<file path="src/rtl/glb_ld_dma_addr_gen_pkg.sv">
//==============================================================================
// Module : glb_ld_dma_addr_gen_pkg
// Brief  : Shared sizes, header types, run modes and FSM states for the GLB load DMA.
// Rev    : 1.0
//==============================================================================
`default_nettype none

package glb_ld_dma_addr_gen_pkg;

   localparam int LOOP_LEVEL          = 4;
   localparam int QUEUE_DEPTH         = 4;
   localparam int GLB_ADDR_WIDTH      = 22;
   localparam int MAX_NUM_WORDS_WIDTH = 16;
   localparam int MAX_STRIDE_WIDTH    = 16;
   localparam int QIDX_WIDTH          = $clog2(QUEUE_DEPTH);
   localparam int HDR_WIDTH           = 1 + GLB_ADDR_WIDTH
                                      + LOOP_LEVEL * (MAX_NUM_WORDS_WIDTH + MAX_STRIDE_WIDTH)
                                      + 2 * MAX_NUM_WORDS_WIDTH;

   localparam logic [1:0] MODE_OFF       = 2'd0;
   localparam logic [1:0] MODE_NORMAL    = 2'd1;
   localparam logic [1:0] MODE_REPEAT    = 2'd2;
   localparam logic [1:0] MODE_AUTO_INCR = 2'd3;

   typedef struct packed {
      logic [MAX_NUM_WORDS_WIDTH-1:0] range;
      logic [MAX_STRIDE_WIDTH-1:0]    stride;
   } loop_ctrl_t;

   typedef struct packed {
      logic                                valid;
      logic [GLB_ADDR_WIDTH-1:0]           start_addr;
      loop_ctrl_t [LOOP_LEVEL-1:0]         iteration;
      logic [MAX_NUM_WORDS_WIDTH-1:0]      num_active_words;
      logic [MAX_NUM_WORDS_WIDTH-1:0]      num_inactive_words;
   } dma_ld_header_t;

   typedef enum logic [2:0] {
      ST_IDLE   = 3'd0,
      ST_LOAD   = 3'd1,
      ST_ACTIVE = 3'd2,
      ST_GAP    = 3'd3,
      ST_NEXT   = 3'd4
   } state_t;

   // A header produces requests only when valid and every loop level iterates at least once.
   function automatic logic hdr_runnable(input dma_ld_header_t h);
      logic ok;
      ok = h.valid;
      for (int i = 0; i < LOOP_LEVEL; i++) begin
         if (h.iteration[i].range == '0) ok = 1'b0;
      end
      return ok;
   endfunction

endpackage

`default_nettype wire

</file>
<file path="src/rtl/glb_ld_dma_addr_gen_if.sv">
//==============================================================================
// Module : glb_ld_dma_addr_gen_if
// Brief  : Control, header-write and read-request bundle of the GLB load DMA.
// Rev    : 1.0
//==============================================================================
`default_nettype none

interface glb_ld_dma_addr_gen_if;
   import glb_ld_dma_addr_gen_pkg::*;

   logic [1:0]                mode;
   logic                      start;
   logic                      hdr_wr_en;
   logic [QIDX_WIDTH-1:0]     hdr_wr_idx;
   logic [HDR_WIDTH-1:0]      hdr_wr_data;
   logic                      rd_ready;
   logic                      rd_en;
   logic [GLB_ADDR_WIDTH-1:0] rd_addr;
   logic                      busy;
   logic                      done;
   logic [QIDX_WIDTH-1:0]     cur_entry;

   modport master (
      output mode, start, hdr_wr_en, hdr_wr_idx, hdr_wr_data, rd_ready,
      input  rd_en, rd_addr, busy, done, cur_entry
   );

   modport slave (
      input  mode, start, hdr_wr_en, hdr_wr_idx, hdr_wr_data, rd_ready,
      output rd_en, rd_addr, busy, done, cur_entry
   );

endinterface

`default_nettype wire

</file>
<file path="src/rtl/glb_ld_dma_addr_gen_loop_iter.sv">
//==============================================================================
// Module : glb_loop_iter
// Brief  : One loop level: iteration counter, running stride offset, carry chain.
// Rev    : 1.0
//==============================================================================
`default_nettype none

module glb_loop_iter
   import glb_ld_dma_addr_gen_pkg::*;
(
   input  wire logic                           clk,
   input  wire logic                           reset_n,
   input  wire logic                           i_clear,
   input  wire logic                           i_step,
   input  wire logic [MAX_NUM_WORDS_WIDTH-1:0] i_range,
   input  wire logic [MAX_STRIDE_WIDTH-1:0]    i_stride,
   output logic                                o_carry,
   output logic [GLB_ADDR_WIDTH-1:0]           o_offset
);

   logic [MAX_NUM_WORDS_WIDTH-1:0] r_itr;
   logic [GLB_ADDR_WIDTH-1:0]      r_offset;
   logic                           w_wrap;

   assign w_wrap   = (r_itr == i_range - MAX_NUM_WORDS_WIDTH'(1));
   assign o_carry  = i_step && w_wrap;
   assign o_offset = r_offset;

   // Offset tracks itr*stride by accumulation, so no multiplier is needed.
   always_ff @(posedge clk or negedge reset_n) begin
      if (!reset_n) begin
         r_itr    <= '0;
         r_offset <= '0;
      end else if (i_clear) begin
         r_itr    <= '0;
         r_offset <= '0;
      end else if (i_step) begin
         if (w_wrap) begin
            r_itr    <= '0;
            r_offset <= '0;
         end else begin
            r_itr    <= r_itr + MAX_NUM_WORDS_WIDTH'(1);
            r_offset <= r_offset + GLB_ADDR_WIDTH'(i_stride);
         end
      end
   end

endmodule

`default_nettype wire

</file>
<file path="src/rtl/glb_ld_dma_addr_gen.sv">
//==============================================================================
// Module : glb_ld_dma_addr_gen
// Brief  : Queued multi-level load-DMA read-address generator with duty cycling.
// Rev    : 1.0
//==============================================================================
`default_nettype none

module glb_ld_dma_addr_gen
   import glb_ld_dma_addr_gen_pkg::*;
(
   input  wire logic             clk,
   input  wire logic             reset_n,
   glb_ld_dma_addr_gen_if.slave  bus
);

   localparam int CW = MAX_NUM_WORDS_WIDTH + 1;

   state_t                    r_state, w_state_nxt;
   dma_ld_header_t            r_queue [QUEUE_DEPTH];
   dma_ld_header_t            r_hdr;
   dma_ld_header_t            w_cur;
   logic [QIDX_WIDTH-1:0]     r_ptr, w_ptr_nxt, w_ptr_inc;
   logic [1:0]                r_run_mode;
   logic [MAX_NUM_WORDS_WIDTH-1:0] r_word_cnt, r_gap_cnt;
   logic                      r_done, w_done_nxt;
   logic [LOOP_LEVEL:0]       w_step;
   logic [GLB_ADDR_WIDTH-1:0] w_off [LOOP_LEVEL];
   logic [GLB_ADDR_WIDTH-1:0] w_addr;
   logic                      w_rd_en, w_accept, w_last, w_gap_hit, w_gap_end;
   logic                      w_any_valid, w_ptr_last, w_nxt_invalid;

   always_ff @(posedge clk or negedge reset_n) begin
      if (!reset_n) begin
         for (int i = 0; i < QUEUE_DEPTH; i++) r_queue[i] <= '0;
      end else if (bus.hdr_wr_en) begin
         r_queue[bus.hdr_wr_idx] <= dma_ld_header_t'(bus.hdr_wr_data);
      end
   end

   always_comb begin
      w_any_valid = 1'b0;
      for (int i = 0; i < QUEUE_DEPTH; i++) w_any_valid = w_any_valid | r_queue[i].valid;
   end

   assign w_cur         = r_queue[r_ptr];
   assign w_ptr_inc     = r_ptr + QIDX_WIDTH'(1);
   assign w_ptr_last    = (r_ptr == QIDX_WIDTH'(QUEUE_DEPTH - 1));
   assign w_nxt_invalid = !r_queue[w_ptr_inc].valid;

   assign w_rd_en   = (r_state == ST_ACTIVE) && r_hdr.valid;
   assign w_accept  = w_rd_en && bus.rd_ready;
   assign w_step[0] = w_accept;
   assign w_last    = w_step[LOOP_LEVEL];
   assign w_gap_hit = (r_hdr.num_active_words != '0) && (r_hdr.num_inactive_words != '0)
                   && (({1'b0, r_word_cnt} + CW'(1)) == {1'b0, r_hdr.num_active_words});
   assign w_gap_end = (({1'b0, r_gap_cnt} + CW'(1)) == {1'b0, r_hdr.num_inactive_words});

   generate
      for (genvar lvl = 0; lvl < LOOP_LEVEL; lvl++) begin : g_loop
         glb_loop_iter u_iter (
            .clk      (clk),
            .reset_n  (reset_n),
            .i_clear  (r_state == ST_LOAD),
            .i_step   (w_step[lvl]),
            .i_range  (r_hdr.iteration[lvl].range),
            .i_stride (r_hdr.iteration[lvl].stride),
            .o_carry  (w_step[lvl+1]),
            .o_offset (w_off[lvl])
         );
      end
   endgenerate

   always_comb begin
      w_addr = r_hdr.start_addr;
      for (int i = 0; i < LOOP_LEVEL; i++) w_addr = w_addr + w_off[i];
   end

   always_comb begin
      w_state_nxt = r_state;
      w_ptr_nxt   = r_ptr;
      w_done_nxt  = 1'b0;
      case (r_state)
         ST_IDLE: begin
            if (bus.start && (bus.mode != MODE_OFF)) begin
               w_state_nxt = ST_LOAD;
               if (bus.mode != MODE_AUTO_INCR) w_ptr_nxt = '0;
            end
         end
         ST_LOAD:   w_state_nxt = hdr_runnable(w_cur) ? ST_ACTIVE : ST_NEXT;
         // Outermost wrap ends the entry even if a gap would also be due.
         ST_ACTIVE: begin
            if (w_accept) begin
               if (w_last)         w_state_nxt = ST_NEXT;
               else if (w_gap_hit) w_state_nxt = ST_GAP;
            end
         end
         ST_GAP:    if (w_gap_end) w_state_nxt = ST_ACTIVE;
         ST_NEXT: begin
            w_ptr_nxt = w_ptr_inc;
            if (r_run_mode == MODE_REPEAT) begin
               if ((bus.mode != MODE_REPEAT) || !w_any_valid) begin
                  w_state_nxt = ST_IDLE;
                  w_done_nxt  = 1'b1;
               end else begin
                  w_state_nxt = ST_LOAD;
                  if (w_ptr_last || w_nxt_invalid) w_ptr_nxt = '0;
               end
            end else if ((r_run_mode == MODE_AUTO_INCR) || w_ptr_last || w_nxt_invalid) begin
               w_state_nxt = ST_IDLE;
               w_done_nxt  = 1'b1;
            end else begin
               w_state_nxt = ST_LOAD;
            end
         end
         default: w_state_nxt = ST_IDLE;
      endcase
   end

   always_ff @(posedge clk or negedge reset_n) begin
      if (!reset_n) begin
         r_state    <= ST_IDLE;
         r_ptr      <= '0;
         r_done     <= 1'b0;
         r_run_mode <= MODE_OFF;
      end else begin
         r_state <= w_state_nxt;
         r_ptr   <= w_ptr_nxt;
         r_done  <= w_done_nxt;
         if ((r_state == ST_IDLE) && bus.start && (bus.mode != MODE_OFF)) r_run_mode <= bus.mode;
      end
   end

   always_ff @(posedge clk or negedge reset_n) begin
      if (!reset_n) begin
         r_hdr      <= '0;
         r_word_cnt <= '0;
         r_gap_cnt  <= '0;
      end else begin
         if (r_state == ST_LOAD) begin
            r_hdr      <= w_cur;
            r_word_cnt <= '0;
         end else if (w_accept) begin
            r_word_cnt <= w_gap_hit ? '0 : r_word_cnt + MAX_NUM_WORDS_WIDTH'(1);
         end
         r_gap_cnt <= (r_state == ST_GAP) ? r_gap_cnt + MAX_NUM_WORDS_WIDTH'(1) : '0;
      end
   end

   assign bus.rd_en     = w_rd_en;
   assign bus.rd_addr   = w_addr;
   assign bus.busy      = (r_state != ST_IDLE);
   assign bus.done      = r_done;
   assign bus.cur_entry = r_ptr;

endmodule

`default_nettype wire
</file>
<file path="src/flat_wrapper.sv">
// flat-port wrapper written by rule: the top's interface ports become plain ports
module glb_ld_dma_addr_gen_flat import glb_ld_dma_addr_gen_pkg::*;
  (clk, reset_n, bus_mode, bus_start, bus_hdr_wr_en, bus_hdr_wr_idx, bus_hdr_wr_data, bus_rd_ready, bus_rd_en, bus_rd_addr, bus_busy, bus_done, bus_cur_entry);
  glb_ld_dma_addr_gen_if bus_i ();
  input  wire logic clk;
  input  wire logic reset_n;
  input wire logic [$bits(bus_i.mode)-1:0] bus_mode;
  input wire logic [$bits(bus_i.start)-1:0] bus_start;
  input wire logic [$bits(bus_i.hdr_wr_en)-1:0] bus_hdr_wr_en;
  input wire logic [$bits(bus_i.hdr_wr_idx)-1:0] bus_hdr_wr_idx;
  input wire logic [$bits(bus_i.hdr_wr_data)-1:0] bus_hdr_wr_data;
  input wire logic [$bits(bus_i.rd_ready)-1:0] bus_rd_ready;
  output wire logic [$bits(bus_i.rd_en)-1:0] bus_rd_en;
  output wire logic [$bits(bus_i.rd_addr)-1:0] bus_rd_addr;
  output wire logic [$bits(bus_i.busy)-1:0] bus_busy;
  output wire logic [$bits(bus_i.done)-1:0] bus_done;
  output wire logic [$bits(bus_i.cur_entry)-1:0] bus_cur_entry;
  assign bus_i.mode = bus_mode;
  assign bus_i.start = bus_start;
  assign bus_i.hdr_wr_en = bus_hdr_wr_en;
  assign bus_i.hdr_wr_idx = bus_hdr_wr_idx;
  assign bus_i.hdr_wr_data = bus_hdr_wr_data;
  assign bus_i.rd_ready = bus_rd_ready;
  assign bus_rd_en = bus_i.rd_en;
  assign bus_rd_addr = bus_i.rd_addr;
  assign bus_busy = bus_i.busy;
  assign bus_done = bus_i.done;
  assign bus_cur_entry = bus_i.cur_entry;
  glb_ld_dma_addr_gen u_core (.clk(clk), .reset_n(reset_n), .bus(bus_i));
endmodule
</file>
<file path="config.mk">
export PLATFORM = asap7
export DESIGN_NAME = glb_ld_dma_addr_gen_flat
export DESIGN_NICKNAME = d
export VERILOG_FILES = /design/src/rtl/glb_ld_dma_addr_gen_pkg.sv /design/src/rtl/glb_ld_dma_addr_gen_if.sv /design/src/rtl/glb_ld_dma_addr_gen_loop_iter.sv /design/src/rtl/glb_ld_dma_addr_gen.sv /design/src/flat_wrapper.sv
export SDC_FILE = /design/constraint.sdc
export NUM_CORES = 2
export LEC_CHECK = 0
export BUFFER_PORTS_ARGS = -buffer_cell BUFx2_ASAP7_75t_R
export CAP_MARGIN = 20
export CORE_ASPECT_RATIO = 1.75
export CORE_MARGIN = 0.5
export CORE_UTILIZATION = 30
export CORNER = TC
export DETAILED_ROUTE_END_ITERATION = 8
export PLACE_DENSITY_LB_ADDON = 0.25
export SYNTH_ARGS = -nofsm -noshare
export SYNTH_HDL_FRONTEND = slang
export SYNTH_HIERARCHICAL = 1
export SYNTH_MINIMUM_KEEP_SIZE = 0
export SYNTH_SLANG_ARGS = --single-unit
</file>
<file path="constraint.sdc">
# times in ps, capacitances in fF
create_clock -name clk -period 1350 [get_ports clk]
set_input_delay 270 -clock clk [delete_from_list [all_inputs] [get_ports clk]]
set_output_delay 270 -clock clk [all_outputs]
set_load 3 [all_outputs]
</file>
After elaboration in Yosys (flattened, before gate mapping) --
Cells that the tools add are included.
Storage, ports and cells: register bits after elaboration 1107, input bits 192, output and inout port bits 27, word-level logic and storage cells 221
Cells by class: add/sub/neg operators 21, order comparisons 4, eq/ne operators 20, muxes and demuxes 62, bitwise operators 6, reductions and logical operators 34
Operators with widths (count):
- 183-bit 2-to-1 mux | 5
- 183-bit binary-select mux with 2-bit select | 2
- 732-bit bitwise mux | 1
- 183-bit demux with 2-bit select | 1
- 22-bit 2-to-1 mux | 12
- 16-bit 2-to-1 mux | 16
- 16-bit by 1-bit adder with 16-bit output (second input constant) | 6
- 22-bit by 16-bit adder with 22-bit output | 4
- 22-bit adder | 4
- 16-bit equality test | 4
- 16-bit zero test | 4
- 16-bit by 1-bit subtractor with 16-bit output (second input constant) | 4
- 16-bit by 1-bit adder with 17-bit output (second input constant) | 2
- 17-bit by 16-bit equality test with 1-bit output | 2
- 16-bit nonzero test | 2
- 3-bit 2-to-1 mux | 7
- 3-bit case mux with 5 select lines | 1
- 1-bit logical AND | 12
- 2-bit nonzero test | 6
- 1-bit 2-to-1 mux | 11
- 2-bit 2-to-1 mux | 5
- 3-bit greater-or-equal comparator (second input constant) | 3
- 2-bit inverter with 3-bit output | 3
- 2-bit equality test (second input constant) | 3
- 16 further kinds | 27

Longest topological paths before layout --
depth in word-level cells 12, gate-level depth with buffers 18, depth with buffers taken out 17

Modules after synthesis --
The synthesis kept the hierarchy.
By module, submodules not included:
- glb_ld_dma_addr_gen | times used 1, cells each 4981, area an instance 715.339 um^2, seq. area each 362.021 um^2
- glb_loop_iter (u_core.g_loop[0].u_iter ...) | times used 3, cells each 353, area an instance 48.435 um^2, seq. area each 14.405 um^2
- glb_loop_iter (u_core.g_loop[3].u_iter) | times used 1, cells each 397, area an instance 51.803 um^2, seq. area each 14.405 um^2

Worst setup path before layout --
No wires, ideal clock.
path type flip-flop to output port, start point register u_core.g_loop[3].u_iter.r_offset[4], end point output bus_rd_addr[20], arrival 628.6 ps, required time 1080.0 ps, slack 451.4 ps, stages on the path, launching flop included 16, path buffers 0, path through DFFASRHQNx1 > INVx1 > FAx1 > INVx1 > FAx1 > INVx1 > FAx1 > OA22x2 > OR4x1 > OA211x2 > AO21x1 > AND5x1 > OR5x1 > OA211x2 > AND3x1 > OR3x1
On the way: cells in the longest elaborated chain, start to end 1
Ends and longest elaborated chain:
- start: declaration | RTL line glb_ld_dma_addr_gen_loop_iter.sv:22 | logic [GLB_ADDR_WIDTH-1:0] r_offset;
- start signal: assignment | RTL line glb_ld_dma_addr_gen_loop_iter.sv:43 | r_offset <= r_offset + GLB_ADDR_WIDTH'(i_stride);
- 22-bit adder | RTL line glb_ld_dma_addr_gen.sv:75 | for (int i = 0; i < LOOP_LEVEL; i++) w_addr = w_addr + w_off[i];
- end: declaration | RTL line flat_wrapper.sv:14 | output wire logic [$bits(bus_i.rd_addr)-1:0] bus_rd_addr;
No other way between the ends.

Worst setup path after layout --
Same ends and word-level chain as after synthesis.

==> run_results.csv <==
group,metric,value,unit
timing,finalCritPeriodShare,0.798,
floorplan,initial_core_util,0.301,
power,peakVddDrop,0.00300,V
global_routing,grt_usage,0.0864,
critical_path,slowest_stage,"FAx1",
timing,fin_tns_setup,0,ps
timing,fin_ws,273,ps
timing,slew_headroom,-0.137,
floorplan,dieArea,3160,µm²
critical_path,r2r_cells,17,
floorplan,die-width,42.7,µm
synth,ys_seq_area_frac,0.460,
critical_path,end_kind,"output port",
route,dr.pass1.iters,5,
synth,syn_area_per_cell,0.142,µm²
floorplan,core-area,3040,µm²
critical_path,crit_chain,"INVx1 > FAx1 > INVx1 > FAx1 > INVx1 > FAx1 > OA22x2 > OR4x1 > OA211x2 > AO21x1 > AND5x1 > OR5x1 > OA211x2 > AND3x1 > OR3x1 > BUFx2",
timing,finClkSkew,20.8,ps
placement,hpwlAfterDp,16100,µm
layout,area_growth_syn_to_layout,10.6,%
layout,multi_input_area,432,µm²
floorplan,ios,219,
route,drt-initial-drc-count,1549,
clock_tree,clockBufferDepth,3,
global_routing,grt_max_degree,134,
critical_path,arrival,807,ps
route,routed_wl,23200,µm
layout,n_fill_cell,14058,
global_routing,grt-ovfl-total,0,
layout,drive_above_1_share,0.220,
critical_path,cp.buffers_inverters,4,
clock_tree,cts.reportedPaths.clkPinSlew,19,ps
floorplan,rows,270,
clock_tree,cts_tree,"built",
clock_tree,cts_inserted_buffers,58,
critical_path,cp_data_required_time,1080,ps
clock_tree,cts.sinks,1107,
timing,grt_setup_unrepaired,"no",
synth,synth-main-ff-cell,"DFFASRHQNx1",
synth,syn-cell-area,912,µm²
run_status,status,"complete, but fails checks",
route,drc_errors,0,
timing,fmax,929,MHz
synth,synthCells,6437,
clock_tree,worstSkewPairLatency,110,ps
critical_path,startpoint_type,"flop",
route,via_per_inst,7.37,
global_routing,grt_pass1_wl,34000,µm
synth,synth_cell_type_count,51,
critical_path,max_stage_delay,105,ps
clock_tree,htree_levels,2,
critical_path,worstSetupPathDepth,16,
run_status,violations,"max-slew violations",
timing,period_minus_slack,1077,ps
critical_path,crit_type,"reg2out",
clock_tree,hold_buffers,0,
synth,ys_ff_latch,1107,
critical_path,cp_max_fo,5,
floorplan,dieHeight,74.0,µm
timing,slew_violations,49,
synth,yosysWarnings,37,
placement,dpl_worst_slack,378,ps
timing,tightest_slew,364,ps
layout,antenna_cells,0,
clock_tree,cts-resized-gates,0,
layout,nets,7773,
power,power.total,4.40,mW
power,pwr_density_cell,4360,nW/µm²
power,leakage,654,nW
global_routing,grt_pass1_vias,55581,
route,vias,60738,
route,ant_nets,0,
route,routedWlPerCell,2.81,µm
critical_path,timing.critical_path.max_delay_family,"adder cells",
clock_tree,post-cts-setup-buffers,0,
clock_tree,cts_root_buffer,"BUFx16f",
timing,finalHoldViolCount,0,
synth,async_reset_ff_frac,1.00,
placement,port_buffers,218,
min_path,hp-class,"reg2reg",
layout,regArea,420,µm²
run,drv_cap,0,
placement,finalWeightedCongestion,0.572,
timing,setup_violations,0,
min_path,min_path_cells,1,
## cells in the mapped netlist, types with 5 or more instances
cell / n / area, µm²
OR3x1: 232 / 20.3
AND5x1: 25 / 2.92
AO21x1: 966 / 84.5
OAI22x1: 11 / 1.60
NOR2x1: 794 / 69.5
XOR2x2: 93 / 14.9
NOR3x1: 6 / 0.962
AO221x1: 20 / 2.92
AOI21x1: 58 / 6.77
AO21x2: 28 / 2.86
TIEHIx1: 5 / 0.219
DFFASRHQNx1: 1107 / 420
INVx1: 714 / 31.2
NAND3x1: 9 / 1.44
BUFx2: 345 / 25.2
BUFx6f: 16 / 2.33
FAx1: 66 / 13.5
AO32x1: 19 / 2.22
AO31x2: 6 / 1.40
OA211x2: 337 / 39.3
AO22x1: 20 / 2.62
OR4x1: 79 / 8.06
OR2x2: 118 / 10.3
OA31x2: 8 / 1.75
AND3x4: 9 / 1.84
AND4x1: 20 / 2.04
OAI21x1: 62 / 7.23
NAND2x1: 413 / 36.1
MAJx2: 58 / 7.61
XNOR2x2: 206 / 33.0
OA21x2: 201 / 20.5
AND3x1: 143 / 12.5
AND2x2: 180 / 15.7
OR5x1: 18 / 2.10
BUFx3: 5 / 0.437
## through the flow
step                instance area (µm²)  instances  utilization  hold WS (ps)
floorplan                           961       7539            -          55.2
global placement                    975       8128        0.321          56.8
detailed placement                  976       8129        0.321          57.9
CTS                                1010       8235        0.332          57.4
global route                       1010       8237        0.333          59.2
finish                             1010       8237        0.333          58.2
## path summary, 6_finish.rpt
check	start	slack, ps	endpoint
setup / recovery	u_core/g_loop[3].u_iter/o_offset[4]	273	bus_rd_addr[20]
setup reg to reg	u_core/r_hdr[49]	469	u_core/g_loop[3].u_iter/r_itr[15]
hold reg to reg	u_core/g_loop[0].u_iter/o_offset[1]	58	u_core/g_loop[0].u_iter/o_offset[1]
hold / removal	u_core/g_loop[0].u_iter/o_offset[1]	58	u_core/g_loop[0].u_iter/o_offset[1]
min in group asynchronous	reset_n	177	u_core/r_queue[408]
max in group asynchronous	reset_n	835	u_core/r_queue[483]
## cell usage in the layout, fill, tap and decap left out, types with 9 or more instances in the layout
master       instances
NAND3x1              9
OAI21x1             62
BUFx24              56
DFFASRHQNx1       1107
AND2x2             180
BUFx8                9
AND3x4               9
AO32x1              19
AO22x1              20
XNOR2x2            206
OR5x1               18
BUFx2              222
BUFx10              20
NOR2x1             794
OA21x2             201
OA211x2            337
XOR2x2              93
BUFx6f              18
AND5x1              25
AO21x1             966
FAx1                66
OR3x1              232
AO221x1             20
AO21x2              28
AND4x1              20
INVx4               10
OR2x2              118
INVx1              711
OR4x1               79
OAI22x1             11
NAND2x1            413
TIEHIx1           1107
AOI21x1             58
BUFx3               40
MAJx2               58
AND3x1             143
## area by class of cell
cell class,instances,area share
multi-input combinational,4234,0.428
sequential,1107,0.416
tie,1107,0.0480
inverter,718,0.0314
clock buffer,81,0.0286
timing repair buffer,289,0.0250
tap,676,0.0195
clock inverter,25,0.00404
## worst register-to-register path, stage delays in order (launching register included)
cell	delay (ps)
DFFASRHQNx1	64
INVx1	25
OR4x1	68
OR4x1	53
XOR2x2	39
OA211x2	26
AND5x1	45
AND3x1	63
AND3x1	78
AND3x1	80
NOR2x1	28
BUFx3	44
OR3x1	57
OR4x1	55
OR4x1	47
OR2x2	28
XOR2x2	34
AND2x2	19
## flip-flops by register name, summed over array words and instances, names as in the netlist
name / cells
u_core/r_queue: 732
u_core/r_hdr: 183
u_core/g_loop.u_iter/o_offset: 88
u_core/g_loop.u_iter/r_itr: 64
u_core/r_gap_cnt: 16
u_core/r_word_cnt: 16
u_core/r_state: 3
u_core/bus.cur_entry: 2
u_core/r_run_mode: 2
u_core/bus.done: 1
## report_power, final
group	internal, mW	switching, mW	total [mW]
clock	0.489	0.368	0.857
sequential	1.12	0.176	1.30
combinational	1.08	1.16	2.24
## routing by layer
layer,vias up,track usage,wire length (µm)
M5,0,0.0223,893
M7,-,0,0
M4,286,0.0141,1390
M2,35813,0.187,8470
M6,0,0,0
M3,2435,0.195,12400
M1,22204,-,-
## logic make-up after synthesis
kind of cell               share of synthesized area
DFF                                            0.460
other                                       0.000240
adders and majority gates                     0.0231
buffers and inverters                         0.0667
and+or+nand+nor                                0.203
AOI/OAI and AO/OA                              0.193
xor gates and xnor gates                      0.0533
Note: power is estimated with default switching activity, not from simulation.
